**src/rtl/text_line_renderer_pkg.sv**
```systemverilog
// Shared constants and FSM encoding for the text line renderer.
// Also holds the char-code sanitiser used before font lookup.
package text_line_renderer_pkg;

  localparam int CHAR_W = 8;
  localparam int CHAR_H = 8;
  localparam int CODE_W = 5;

  localparam logic [CODE_W-1:0] CODE_SPACE = 5'd13;
  localparam logic [CODE_W-1:0] CODE_MAX   = 5'd24;

  typedef enum logic [2:0] {
    S_IDLE,
    S_FETCH,
    S_WAIT,
    S_LOAD,
    S_SHIFT,
    S_DONE
  } state_t;

  function automatic logic [CODE_W-1:0] sanitize_code(
    input logic [CODE_W-1:0] code
  );
    return (code > CODE_MAX) ? CODE_SPACE : code;
  endfunction

endpackage

```
**src/rtl/text_line_renderer_glyph_shift_reg.sv**
```systemverilog
// One glyph row held as a left-shifting register, MSB out first.
// Tracks the bit position to flag first and last pixel of the row.
module glyph_shift_reg
  import text_line_renderer_pkg::*;
(
  input  logic              clk,
  input  logic              rst,
  input  logic              load,
  input  logic [CHAR_W-1:0] bitmap,
  input  logic              shift,
  output logic              bit_out,
  output logic              first_bit,
  output logic              last_bit
);

  logic [CHAR_W-1:0] shreg;
  logic [2:0]        bit_cnt;

  // load a fresh row or advance one pixel per accepted handshake
  always_ff @(posedge clk) begin
    if (rst) begin
      shreg   <= '0;
      bit_cnt <= '0;
    end else if (load) begin
      shreg   <= bitmap;
      bit_cnt <= '0;
    end else if (shift) begin
      shreg   <= {shreg[CHAR_W-2:0], 1'b0};
      bit_cnt <= bit_cnt + 3'd1;
    end
  end

  assign bit_out   = shreg[CHAR_W-1];
  assign first_bit = (bit_cnt == 3'd0);
  assign last_bit  = (bit_cnt == 3'(CHAR_W - 1));

endmodule

```
**src/rtl/text_line_renderer.sv**
```systemverilog
// Renders one line of text as an 8-row pixel raster stream.
// Row-major: every char of row 0, then row 1, ... up to row 7.
module text_line_renderer
  import text_line_renderer_pkg::*;
#(
  parameter int NUM_CHARS = 16,
  parameter int ADDR_W    = $clog2(NUM_CHARS)
) (
  input  logic              clk,
  input  logic              rst,
  input  logic              start,
  input  logic              abort,
  output logic              text_rd,
  output logic [ADDR_W-1:0] text_addr,
  input  logic [CODE_W-1:0] text_code,
  output logic [CODE_W-1:0] rom_char_code,
  output logic [2:0]        rom_row,
  input  logic [CHAR_W-1:0] rom_bitmap,
  output logic              pix_valid,
  input  logic              pix_ready,
  output logic              pix_data,
  output logic              pix_sol,
  output logic              pix_eol,
  output logic              pix_eof,
  output logic              busy,
  output logic              done
);

  state_t state, next_state;

  logic [ADDR_W-1:0] char_cnt;
  logic [2:0]        row_cnt;
  logic [CODE_W-1:0] code_q;

  logic shift_bit;
  logic first_bit;
  logic last_bit;
  logic fire;
  logic char_end;
  logic last_char;
  logic last_row;

  assign fire      = (state == S_SHIFT) && pix_ready;
  assign char_end  = fire && last_bit;
  assign last_char = (char_cnt == ADDR_W'(NUM_CHARS - 1));
  assign last_row  = (row_cnt == 3'(CHAR_H - 1));

  glyph_shift_reg u_shreg (
    .clk       (clk),
    .rst       (rst),
    .load      (state == S_LOAD),
    .bitmap    (rom_bitmap),
    .shift     (fire),
    .bit_out   (shift_bit),
    .first_bit (first_bit),
    .last_bit  (last_bit)
  );

  // state register
  always_ff @(posedge clk) begin
    if (rst) state <= S_IDLE;
    else     state <= next_state;
  end

  // character/row position and the fetched char code
  always_ff @(posedge clk) begin
    if (rst) begin
      char_cnt <= '0;
      row_cnt  <= '0;
      code_q   <= '0;
    end else if (abort || (state == S_IDLE && start)) begin
      char_cnt <= '0;
      row_cnt  <= '0;
    end else begin
      if (state == S_WAIT) code_q <= text_code;
      if (char_end) begin
        if (!last_char) begin
          char_cnt <= char_cnt + ADDR_W'(1);
        end else if (!last_row) begin
          row_cnt  <= row_cnt + 3'd1;
          char_cnt <= '0;
        end
      end
    end
  end

  // next-state and Moore outputs; abort overrides every busy state
  always_comb begin
    next_state    = state;
    text_rd       = 1'b0;
    text_addr     = '0;
    rom_char_code = '0;
    rom_row       = '0;
    pix_valid     = 1'b0;
    pix_data      = 1'b0;
    pix_sol       = 1'b0;
    pix_eol       = 1'b0;
    pix_eof       = 1'b0;
    busy          = (state != S_IDLE);
    done          = 1'b0;
    unique case (state)
      S_IDLE: begin
        if (start) next_state = S_FETCH;
      end
      S_FETCH: begin
        text_rd    = 1'b1;
        text_addr  = char_cnt;
        next_state = S_WAIT;
      end
      S_WAIT: begin
        next_state = S_LOAD;
      end
      S_LOAD: begin
        rom_char_code = sanitize_code(code_q);
        rom_row       = row_cnt;
        next_state    = S_SHIFT;
      end
      S_SHIFT: begin
        pix_valid = 1'b1;
        pix_data  = shift_bit;
        pix_sol   = first_bit && (char_cnt == '0);
        pix_eol   = last_bit && last_char;
        pix_eof   = last_bit && last_char && last_row;
        if (char_end) begin
          if (last_char && last_row) next_state = S_DONE;
          else                       next_state = S_FETCH;
        end
      end
      S_DONE: begin
        done       = 1'b1;
        next_state = S_IDLE;
      end
      default: next_state = S_IDLE;
    endcase
    if (abort && state != S_IDLE) next_state = S_IDLE;
  end

endmodule
```
**config.mk**
```make
export PLATFORM = ihp-sg13g2
export DESIGN_NAME = text_line_renderer
export DESIGN_NICKNAME = d
export VERILOG_FILES = /design/src/rtl/text_line_renderer_pkg.sv /design/src/rtl/text_line_renderer_glyph_shift_reg.sv /design/src/rtl/text_line_renderer.sv
export SDC_FILE = /design/constraint.sdc
export NUM_CORES = 1
export LEC_CHECK = 0
export BUFFER_PORTS_ARGS = -buffer_cell sg13g2_buf_2
export CAP_MARGIN = 20
export CORE_MARGIN = 24
export CORE_UTILIZATION = 40
export DETAILED_ROUTE_END_ITERATION = 6
export GPL_ROUTABILITY_DRIVEN = 0
export PLACE_DENSITY = 0.69
export RECOVER_POWER = 25
export SLEW_MARGIN = 10
export SYNTH_ARGS = -nofsm -noshare
export SYNTH_HDL_FRONTEND = slang
export SYNTH_SLANG_ARGS = --single-unit
```
**constraint.sdc**
```tcl
create_clock -name clk -period 1.9 [get_ports clk]
set_input_delay 0.19 -clock clk [delete_from_list [all_inputs] [get_ports clk]]
set_output_delay 0.19 -clock clk [all_outputs]
set_load 0.02 [all_outputs]
```
**ihp-sg13g2_excerpts/config.mk**
```make
# From ihp-sg13g2/config.mk (excerpt)
# The design's config.mk overrides what is set with ?=.
export DONT_USE_CELLS += \
sg13g2_lgcp_1 \
sg13g2_sighold \
sg13g2_slgcp_1 \
sg13g2_dfrbp_2
export IO_PLACER_V ?= Metal2
export IO_PLACER_H ?= Metal3
export CORE_MARGIN ?= 17.5
export PLACE_DENSITY ?= 0.65
export MIN_ROUTING_LAYER    ?= Metal2
export MAX_ROUTING_LAYER    ?= Metal5
```
**ihp-sg13g2_excerpts/tech.lef**
```lef
# From ihp-sg13g2/lef/sg13g2_tech.lef (excerpt)
LAYER Metal1
  TYPE ROUTING ;
  DIRECTION HORIZONTAL ;
  PITCH 0.42 ;
  WIDTH 0.16 ;
END Metal1
LAYER Metal2
  TYPE ROUTING ;
  DIRECTION VERTICAL ;
  PITCH 0.48 ;
  WIDTH 0.20 ;
END Metal2
LAYER Metal3
  TYPE ROUTING ;
  DIRECTION HORIZONTAL ;
  PITCH 0.42 ;
  WIDTH 0.20 ;
END Metal3
LAYER Metal4
  TYPE ROUTING ;
  DIRECTION VERTICAL ;
  PITCH 0.48 ;
  WIDTH 0.20 ;
END Metal4
LAYER Metal5
  TYPE ROUTING ;
  DIRECTION HORIZONTAL ;
  PITCH 0.42 ;
  WIDTH 0.20 ;
END Metal5
# From ihp-sg13g2/lef/sg13g2_stdcell.lef (excerpt)
SITE CoreSite
  CLASS CORE ;
  SIZE 0.48 BY 3.78 ;
END CoreSite
```
**ihp-sg13g2_excerpts/setRC.tcl**
```tcl
# From ihp-sg13g2/setRC.tcl (excerpt)
# Resistance in kohm and capacitance in pF, per um of wire. Final timing uses extracted values instead.
set_layer_rc -layer Metal2 -resistance 2.53519E-03 -capacitance 1.69121E-04
set_layer_rc -layer Metal3 -resistance 1.54329E-03 -capacitance 1.82832E-04
set_layer_rc -layer Metal4 -resistance 6.31424E-04 -capacitance 1.66454E-04
set_layer_rc -layer Metal5 -resistance 6.84051E-04 -capacitance 8.57431E-05
set_wire_rc -signal -resistance 2.07259E-03 -capacitance 1.73072E-04
set_wire_rc -clock -resistance 2.48603E-03 -capacitance 1.44812E-04
```
**ihp-sg13g2_excerpts/cells.lib**
```liberty
/* An excerpt, not the whole library; the values are those that the flow read. Cells: for some kinds
   of gate, the type with the most total area after synthesis. Some cells of the worst setup path
   after layout are included. Delay tables are given for some arcs of that path, cut to the rows and
   columns near its slews and loads. The other tables are samples, cut to their first index points.
   Everything else is left out. */
/* ihp-sg13g2/lib/sg13g2_stdcell_typ_1p20V_25C.lib */
library (sg13g2_stdcell_typ_1p20V_25C) {
  delay_model : table_lookup;
  capacitive_load_unit (1,pf);
  leakage_power_unit : "1pW";
  time_unit : "1ns";
  voltage_unit : "1V";
  nom_temperature : 25;
  nom_voltage : 1.2;
  operating_conditions (sg13g2_stdcell_typ_1p20V_25C) {
    process : 1;
    temperature : 25;
    voltage : 1.2;
  }
  lu_table_template (TIMING_DELAY_7x7ds1) {
    variable_1 : input_net_transition;
    variable_2 : total_output_net_capacitance;
  }
  power_lut_template (passive_POWER_7x1ds1) {
    variable_1 : input_transition_time;
  }
  cell (sg13g2_a21oi_1) {
    area : 9.072;
    cell_leakage_power : 114.477;
    pin (Y) {
      direction : "output";
      function : "!((A1*A2)+B1)";
    }
    pin (A1) {
      direction : "input";
      capacitance : 0.00301392;
    }
    pin (A2) {
      direction : "input";
      capacitance : 0.00304949;
    }
    pin (B1) {
      direction : "input";
      capacitance : 0.00287829;
    }
  }
  cell (sg13g2_and2_1) {
    area : 9.072;
    cell_leakage_power : 137.61;
    pin (X) {
      direction : "output";
      function : "(A*B)";
      timing () {
        related_pin : "A";
        timing_sense : positive_unate;
        timing_type : combinational;
        cell_rise (TIMING_DELAY_7x7ds1) {
          index_1 ("0.0966, 0.174, 0.3294");
          index_2 ("0.001, 0.0234");
          values ( \
            "0.0984872, 0.168245", \
            "0.119611, 0.190195", \
            "0.149466, 0.222967" \
          );
        }
      }
    }
    pin (A) {
      direction : "input";
      capacitance : 0.00254256;
    }
    pin (B) {
      direction : "input";
      capacitance : 0.00253612;
    }
  }
  cell (sg13g2_buf_2) {
    area : 9.072;
    pin (X) {
      direction : "output";
      function : "A";
      timing () {
        related_pin : "A";
        timing_sense : positive_unate;
        timing_type : combinational;
        cell_rise (TIMING_DELAY_7x7ds1) {
          index_1 ("0.0186, 0.0966, 0.174");
          index_2 ("0.001, 0.0468");
          values ( \
            "0.0560683, 0.126202", \
            "0.0935084, 0.164723", \
            "0.117733, 0.190429" \
          );
        }
      }
    }
    pin (A) {
      direction : "input";
      capacitance : 0.00261926;
    }
  }
  cell (sg13g2_dfrbpq_1) {
    area : 48.9888;
    cell_leakage_power : 510.516;
    pin (Q) {
      direction : "output";
      function : "IQ";
      timing () {
        related_pin : "CLK";
        timing_sense : non_unate;
        timing_type : rising_edge;
        cell_rise (TIMING_DELAY_7x7ds1) {
          index_1 ("0.0186, 0.0966");
          index_2 ("0.0234, 0.039, 0.0648");
          values ( \
            "0.221556, 0.264872, 0.336742", \
            "0.259702, 0.303134, 0.374646" \
          );
        }
      }
    }
    pin (CLK) {
      direction : "input";
      capacitance : 0.00276968;
      internal_power () {
        rise_power (passive_POWER_7x1ds1) {
          index_1 ("0.0186, 0.0966, 0.174");
          values ( \
            "0.0110468, 0.0106605, 0.0106869" \
          );
        }
      }
    }
    pin (D) {
      direction : "input";
      capacitance : 0.00141962;
    }
    pin (RESET_B) {
      direction : "input";
      capacitance : 0.00508666;
    }
    ff (IQ,IQN) {
      clear : "RESET_B'";
      clocked_on : "CLK";
      next_state : "D";
    }
  }
  cell (sg13g2_mux2_1) {
    area : 18.144;
    cell_leakage_power : 246.339;
    pin (X) {
      direction : "output";
      function : "(!S*A0)+(S*A1)";
    }
    pin (A0) {
      direction : "input";
      capacitance : 0.00278055;
    }
    pin (A1) {
      direction : "input";
      capacitance : 0.00288461;
    }
    pin (S) {
      direction : "input";
      capacitance : 0.00505031;
    }
  }
  cell (sg13g2_nand4_1) {
    area : 10.8864;
    pin (Y) {
      direction : "output";
      function : "!(A*B*C*D)";
      timing () {
        related_pin : "C";
        timing_sense : negative_unate;
        timing_type : combinational;
        cell_fall (TIMING_DELAY_7x7ds1) {
          index_1 ("0.0966, 0.174");
          index_2 ("0.001, 0.0234, 0.039");
          values ( \
            "0.10484, 0.287102, 0.410026", \
            "0.122763, 0.31317, 0.436788" \
          );
        }
      }
    }
    pin (A) {
      direction : "input";
      capacitance : 0.00287103;
    }
    pin (B) {
      direction : "input";
      capacitance : 0.00301034;
    }
    pin (C) {
      direction : "input";
      capacitance : 0.00302907;
    }
    pin (D) {
      direction : "input";
      capacitance : 0.00299934;
    }
  }
  cell (sg13g2_nor4_2) {
    area : 21.7728;
    pin (Y) {
      direction : "output";
      function : "!(A+B+C+D)";
      timing () {
        related_pin : "C";
        timing_sense : negative_unate;
        timing_type : combinational;
        cell_rise (TIMING_DELAY_7x7ds1) {
          index_1 ("0.0966, 0.174, 0.3294");
          index_2 ("0.001, 0.0468");
          values ( \
            "0.115165, 0.392629", \
            "0.13108, 0.416917", \
            "0.153907, 0.466131" \
          );
        }
      }
    }
    pin (A) {
      direction : "input";
      capacitance : 0.00575888;
    }
    pin (B) {
      direction : "input";
      capacitance : 0.00571716;
    }
    pin (C) {
      direction : "input";
      capacitance : 0.00567206;
    }
    pin (D) {
      direction : "input";
      capacitance : 0.00553397;
    }
  }
}
```
# [Cells and area after synthesis, for the excerpt's cell types]
[synth_cell_usage] lib_cell="dfrbpq_1" n=26 area_um2=1273.7
[synth_cell_usage] lib_cell="mux2_1" n=13 area_um2=235.9
[synth_cell_usage] lib_cell="and2_1" n=20 area_um2=181.4
[synth_cell_usage] lib_cell="a21oi_1" n=18 area_um2=163.3
[synth_cell_usage] lib_cell="nand4_1" n=2 area_um2=21.8
[synth_cell_usage] lib_cell="nor4_2" n=1 area_um2=21.8
[synth_cell_usage] lib_cell="other types (22)" n=93 area_um2=812.9
[synth_cell_usage] lib_cell="total" n=173 area_um2=2710.7

# [Slew, load and delay along the final worst setup path]
# Loads are pin plus wire capacitance. Wire resistance can move a delay away from a plain table lookup.
[layout_launch] path_type="reg-to-output" launch_clk_at_ns=0.1985
[layout_path_arcs] lib_cell="dfrbpq_1" pins="CLK->Q" edges="rise->rise" wire_delay_in_ns=0.0000 in_slew_ns=0.0504 output_load_pF=0.0319 arc_delay_ns=0.2606
[layout_path_arcs] lib_cell="nand4_1" pins="C->Y" edges="rise->fall" wire_delay_in_ns=0.0005 in_slew_ns=0.1350 output_load_pF=0.0194 arc_delay_ns=0.2669
[layout_path_arcs] lib_cell="nor4_2" pins="C->Y" edges="fall->rise" wire_delay_in_ns=0.0001 in_slew_ns=0.2426 output_load_pF=0.0183 arc_delay_ns=0.2537
[layout_path_arcs] lib_cell="and2_1" pins="A->X" edges="rise->rise" wire_delay_in_ns=0.0002 in_slew_ns=0.2230 output_load_pF=0.0030 arc_delay_ns=0.1354
[layout_path_arcs] lib_cell="buf_2" pins="A->X" edges="rise->rise" wire_delay_in_ns=0.0000 in_slew_ns=0.0335 output_load_pF=0.0226 arc_delay_ns=0.0963
[layout_path_end] t_arrival_ns=1.2126 t_required_ns=1.7100 setup_slack_ns=0.4974

==> qor.csv <==
stage,metric,value,unit
synth,Main synth FF type,dfrbpq_1,
timing,setup_tns,0,ns
place,IO buf count,37,
synth,"FF+latch count, synth",26,
route,initial DRC count,78,
clock_network,CTS tree,done,
layout,layout cell share with drive strength beyond 1,0.1792,
grt,global route overflow,0,
timing,Worst Skew,0.004300,ns
timing,RSZ-0062 raised after global routing,false,
clock_network,post-CTS sizing,0,
route,Metal3 wire length,2335,um
power_and_ir_drop,Net Switching,159.5,uW
clock_network,CTS Buf Count,5,
layout,Sequential Area,1274,um^2
worst_setup_path,Crit. End Element,output pin,
floorplanning,Initial Util,0.4160,
power_and_ir_drop,Pint,868.2,uW
route,DRT Metal2 WL,2988,um
route,Residual DRC,0,
timing,worst relative slew slack,0.8331,
timing,minimum clock period,1.403,ns
grt,first-pass GRT wire length,8553,um
floorplanning,IO Pins,38,
grt,Total Routing Usage GR,0.04481,
worst_setup_path,startpoint types,flip-flop,
layout,most frequent cells in the layout,"buf_2 (35), dfrbpq_1 (26), tiehi (26)",
clock_network,Clock Latency Late Sink,0.20,ns
synth,register area share after synthesis,0.4699,
power_and_ir_drop,clock share of power,0.215,
route,via count,1311,
clock_network,setup bufs post-CTS,0,
timing,max-fanout violation count,0,
route,First-pass DRT Iterations,4,
worst_setup_path,RR Startpoint,u_shreg.bit_cnt[0],
clock_network,hold_buf cts,0,
worst_setup_path,Worst Path Max Fanout,8,
synth,Ys Warns,1,
power_and_ir_drop,worst ir drop on vdd,4503,uV
worst_setup_path,crit path kind,reg2out,
power_and_ir_drop,switching share of power,0.1552,
power_and_ir_drop,Lkg Pwr,0.2110,uW
worst_hold_path,Hold Crit Endpoint,u_shreg.shreg[0],
floorplanning,Die Span Y,130.3,um
layout,Layout area overhead,21.22,%
grt,vias in the first global route,1386,
route,Routed WL,5420,um
flow_run,max-cap violations,0,
clock_network,Bufs on Longest Clock Path,2,
worst_setup_path,reg2reg path depth,4,
floorplanning,die area,16980,um^2
synth,post-synthesis cell type count,28,
worst_setup_path,WP data required,1.71,ns
worst_setup_path,Worst Path Arrival,1.21,ns
power_and_ir_drop,register share of total power,0.729,
worst_hold_path,min-delay src,rom_bitmap[0],
floorplanning,Core ar.,6516,um^2
synth,post-synthesis cell count,173,
timing,Slew Limit Fails,0,
timing,fmax,713.0,MHz
timing,endpoints failing setup,0,
timing,final worst path period share,0.7382,
floorplanning,tapcells inserted,0,
layout,"commonest non-fill, non-tap cell in the layout",buf_2,
timing,slew at the pin closest to its max-slew limit,0.4184,ns
route,DR vias/cell,5.463,
route,routed wire length on Metal4,96,um
layout,# diodes,0,
power_and_ir_drop,power density over the cells,312.8,nW/um^2
status,outcome,"finished, final reports clean",
worst_setup_path,register-to-register setup slack,0.59,ns
synth,Syn Area/Cell,15.67,um^2
timing,Hold Fails Final Rpt,0,
clock_network,Clock Sink Count,26,
timing,Final WS setup,0.4974,ns
worst_setup_path,reg-to-reg endpoint,char_cnt[2],
grt,initial antenna violation count,0,
floorplanning,die width,130.3,um
clock_network,Root Driver,buf_4,
layout,area of the multi-input gates,1281,um^2
floorplanning,Core Rows,21,
route,WL/cell,22.58,um
power_and_ir_drop,Logic pwr share,0.056,
place,pre-CTS setup slack,0.6720,ns
place,hpwl dp,4261,um
layout,nets@finish,258,
grt,largest net degree at the start of global routing,9,
clock_network,depth of the CTS H-tree,2,
layout,fill count,400,
worst_hold_path,Hold Path Class,in2reg,
clock_network,"Clk pin slew, worst setup/hold paths",0.05,ns
route,Detail Route Antenna Nets,0,
worst_hold_path,WHS Path Cells,3,
synth,mapped cell area,2711,um^2
-- worst max-delay path: stages, from the launching register on --
cell      delay [ns]
dfrbpq_1        0.26
nand4_1         0.27
nor4_2          0.25
and2_1          0.14
buf_2           0.10
-- metal layers --
| metal | vias to the layer above | part of all wire | GRT usage |
|---|---|---|---|
| Metal5 | - | 0 | 0 |
| Metal4 | 0 | 0.018 | 0 |
| Metal3 | 27 | 0.43 | 0.06799 |
| Metal2 | 565 | 0.55 | 0.1170 |
| Metal1 | 719 | - | - |
-- sequential cells by signal, summed over array words and instances (netlist names) --
name / count
state: 3
u_shreg.shreg: 8
u_shreg.bit_cnt: 3
char_cnt: 4
code_q: 5
row_cnt: 3
-- how the worst max path moves through the flow --
stage / from / slack, ns / cells after the start / end
6_report: char_cnt[0] / 0.50 / 4 / pix_eof
5_1_grt: char_cnt[0] / 0.39 / 4 / pix_eof
4_1_cts: state[1] / 0.51 / 5 / pix_sol
3_5_place_dp: state[1] / 0.67 / 6 / u_shreg.shreg[4]
3_3_place_gp: state[1] / 0.70 / 6 / u_shreg.shreg[3]
2_1_floorplan: state[1] / 0.71 / 4 / pix_sol
-- per-stage QoR --
stage,instances,utilization,hold slack (ns),area [um^2],power [uW]
after floorplan,198,-,0.2427,2892,793.1
after global placement,233,0.4932,0.2910,3213,817.1
after detailed placement,233,0.4932,0.2940,3213,817.6
after CTS,240,0.5060,0.1535,3297,1035
after global routing,240,0.5043,0.1549,3286,1063
final,240,0.5043,0.1575,3286,1028
-- kinds of logic (layout without fill, tap and decap cells) --
logic type | count (synthesis) | after routing | synth area share
buffers and inverters | 24 | 66 | 0.05221
other | 1 | 26 | 0.002677
AO/OA/AOI/OAI | 34 | 34 | 0.1191
multiplexers | 13 | 13 | 0.08701
XOR/XNOR | 4 | 4 | 0.02142
flip-flops | 26 | 26 | 0.4699
AND/OR/NAND/NOR | 71 | 71 | 0.2477
-- cells in the mapped netlist, types with 2 or more instances --
master	n	share of area
and3_1	2	0.0094
inv_1	18	0.036
nor2_1	9	0.024
buf_1	6	0.016
dfrbpq_1	26	0.47
mux2_1	13	0.087
a221oi_1	2	0.011
nor4_1	2	0.0080
a21oi_1	18	0.060
or2_1	2	0.0067
and2_1	20	0.067
nand4_1	2	0.0080
nand2_1	6	0.016
nand3_1	8	0.027
o21ai_1	13	0.044
xor2_1	3	0.016
nor3_1	12	0.040
-- final cells by class --
cell class,count,share of cell area
Inverter,18,0.02982
Clock buffer,5,0.02209
Tie cell,26,0.05743
Sequential cell,26,0.3876
Clock inverter,2,0.003313
Timing Repair Buffer,41,0.1099
Multi-Input combinational cell,122,0.3898
-- power by group through the flow --
stage,sequential [uW],clock [uW],combinational [uW]
detailed placement,760,0,57.7
floorplan,759,0,34.1
CTS,749,228,58.1
global route,749,249,65.1
global placement,760,0,57.5
finish,749,221,57.9
No activity file was read; power rests on OpenSTA's default activity.
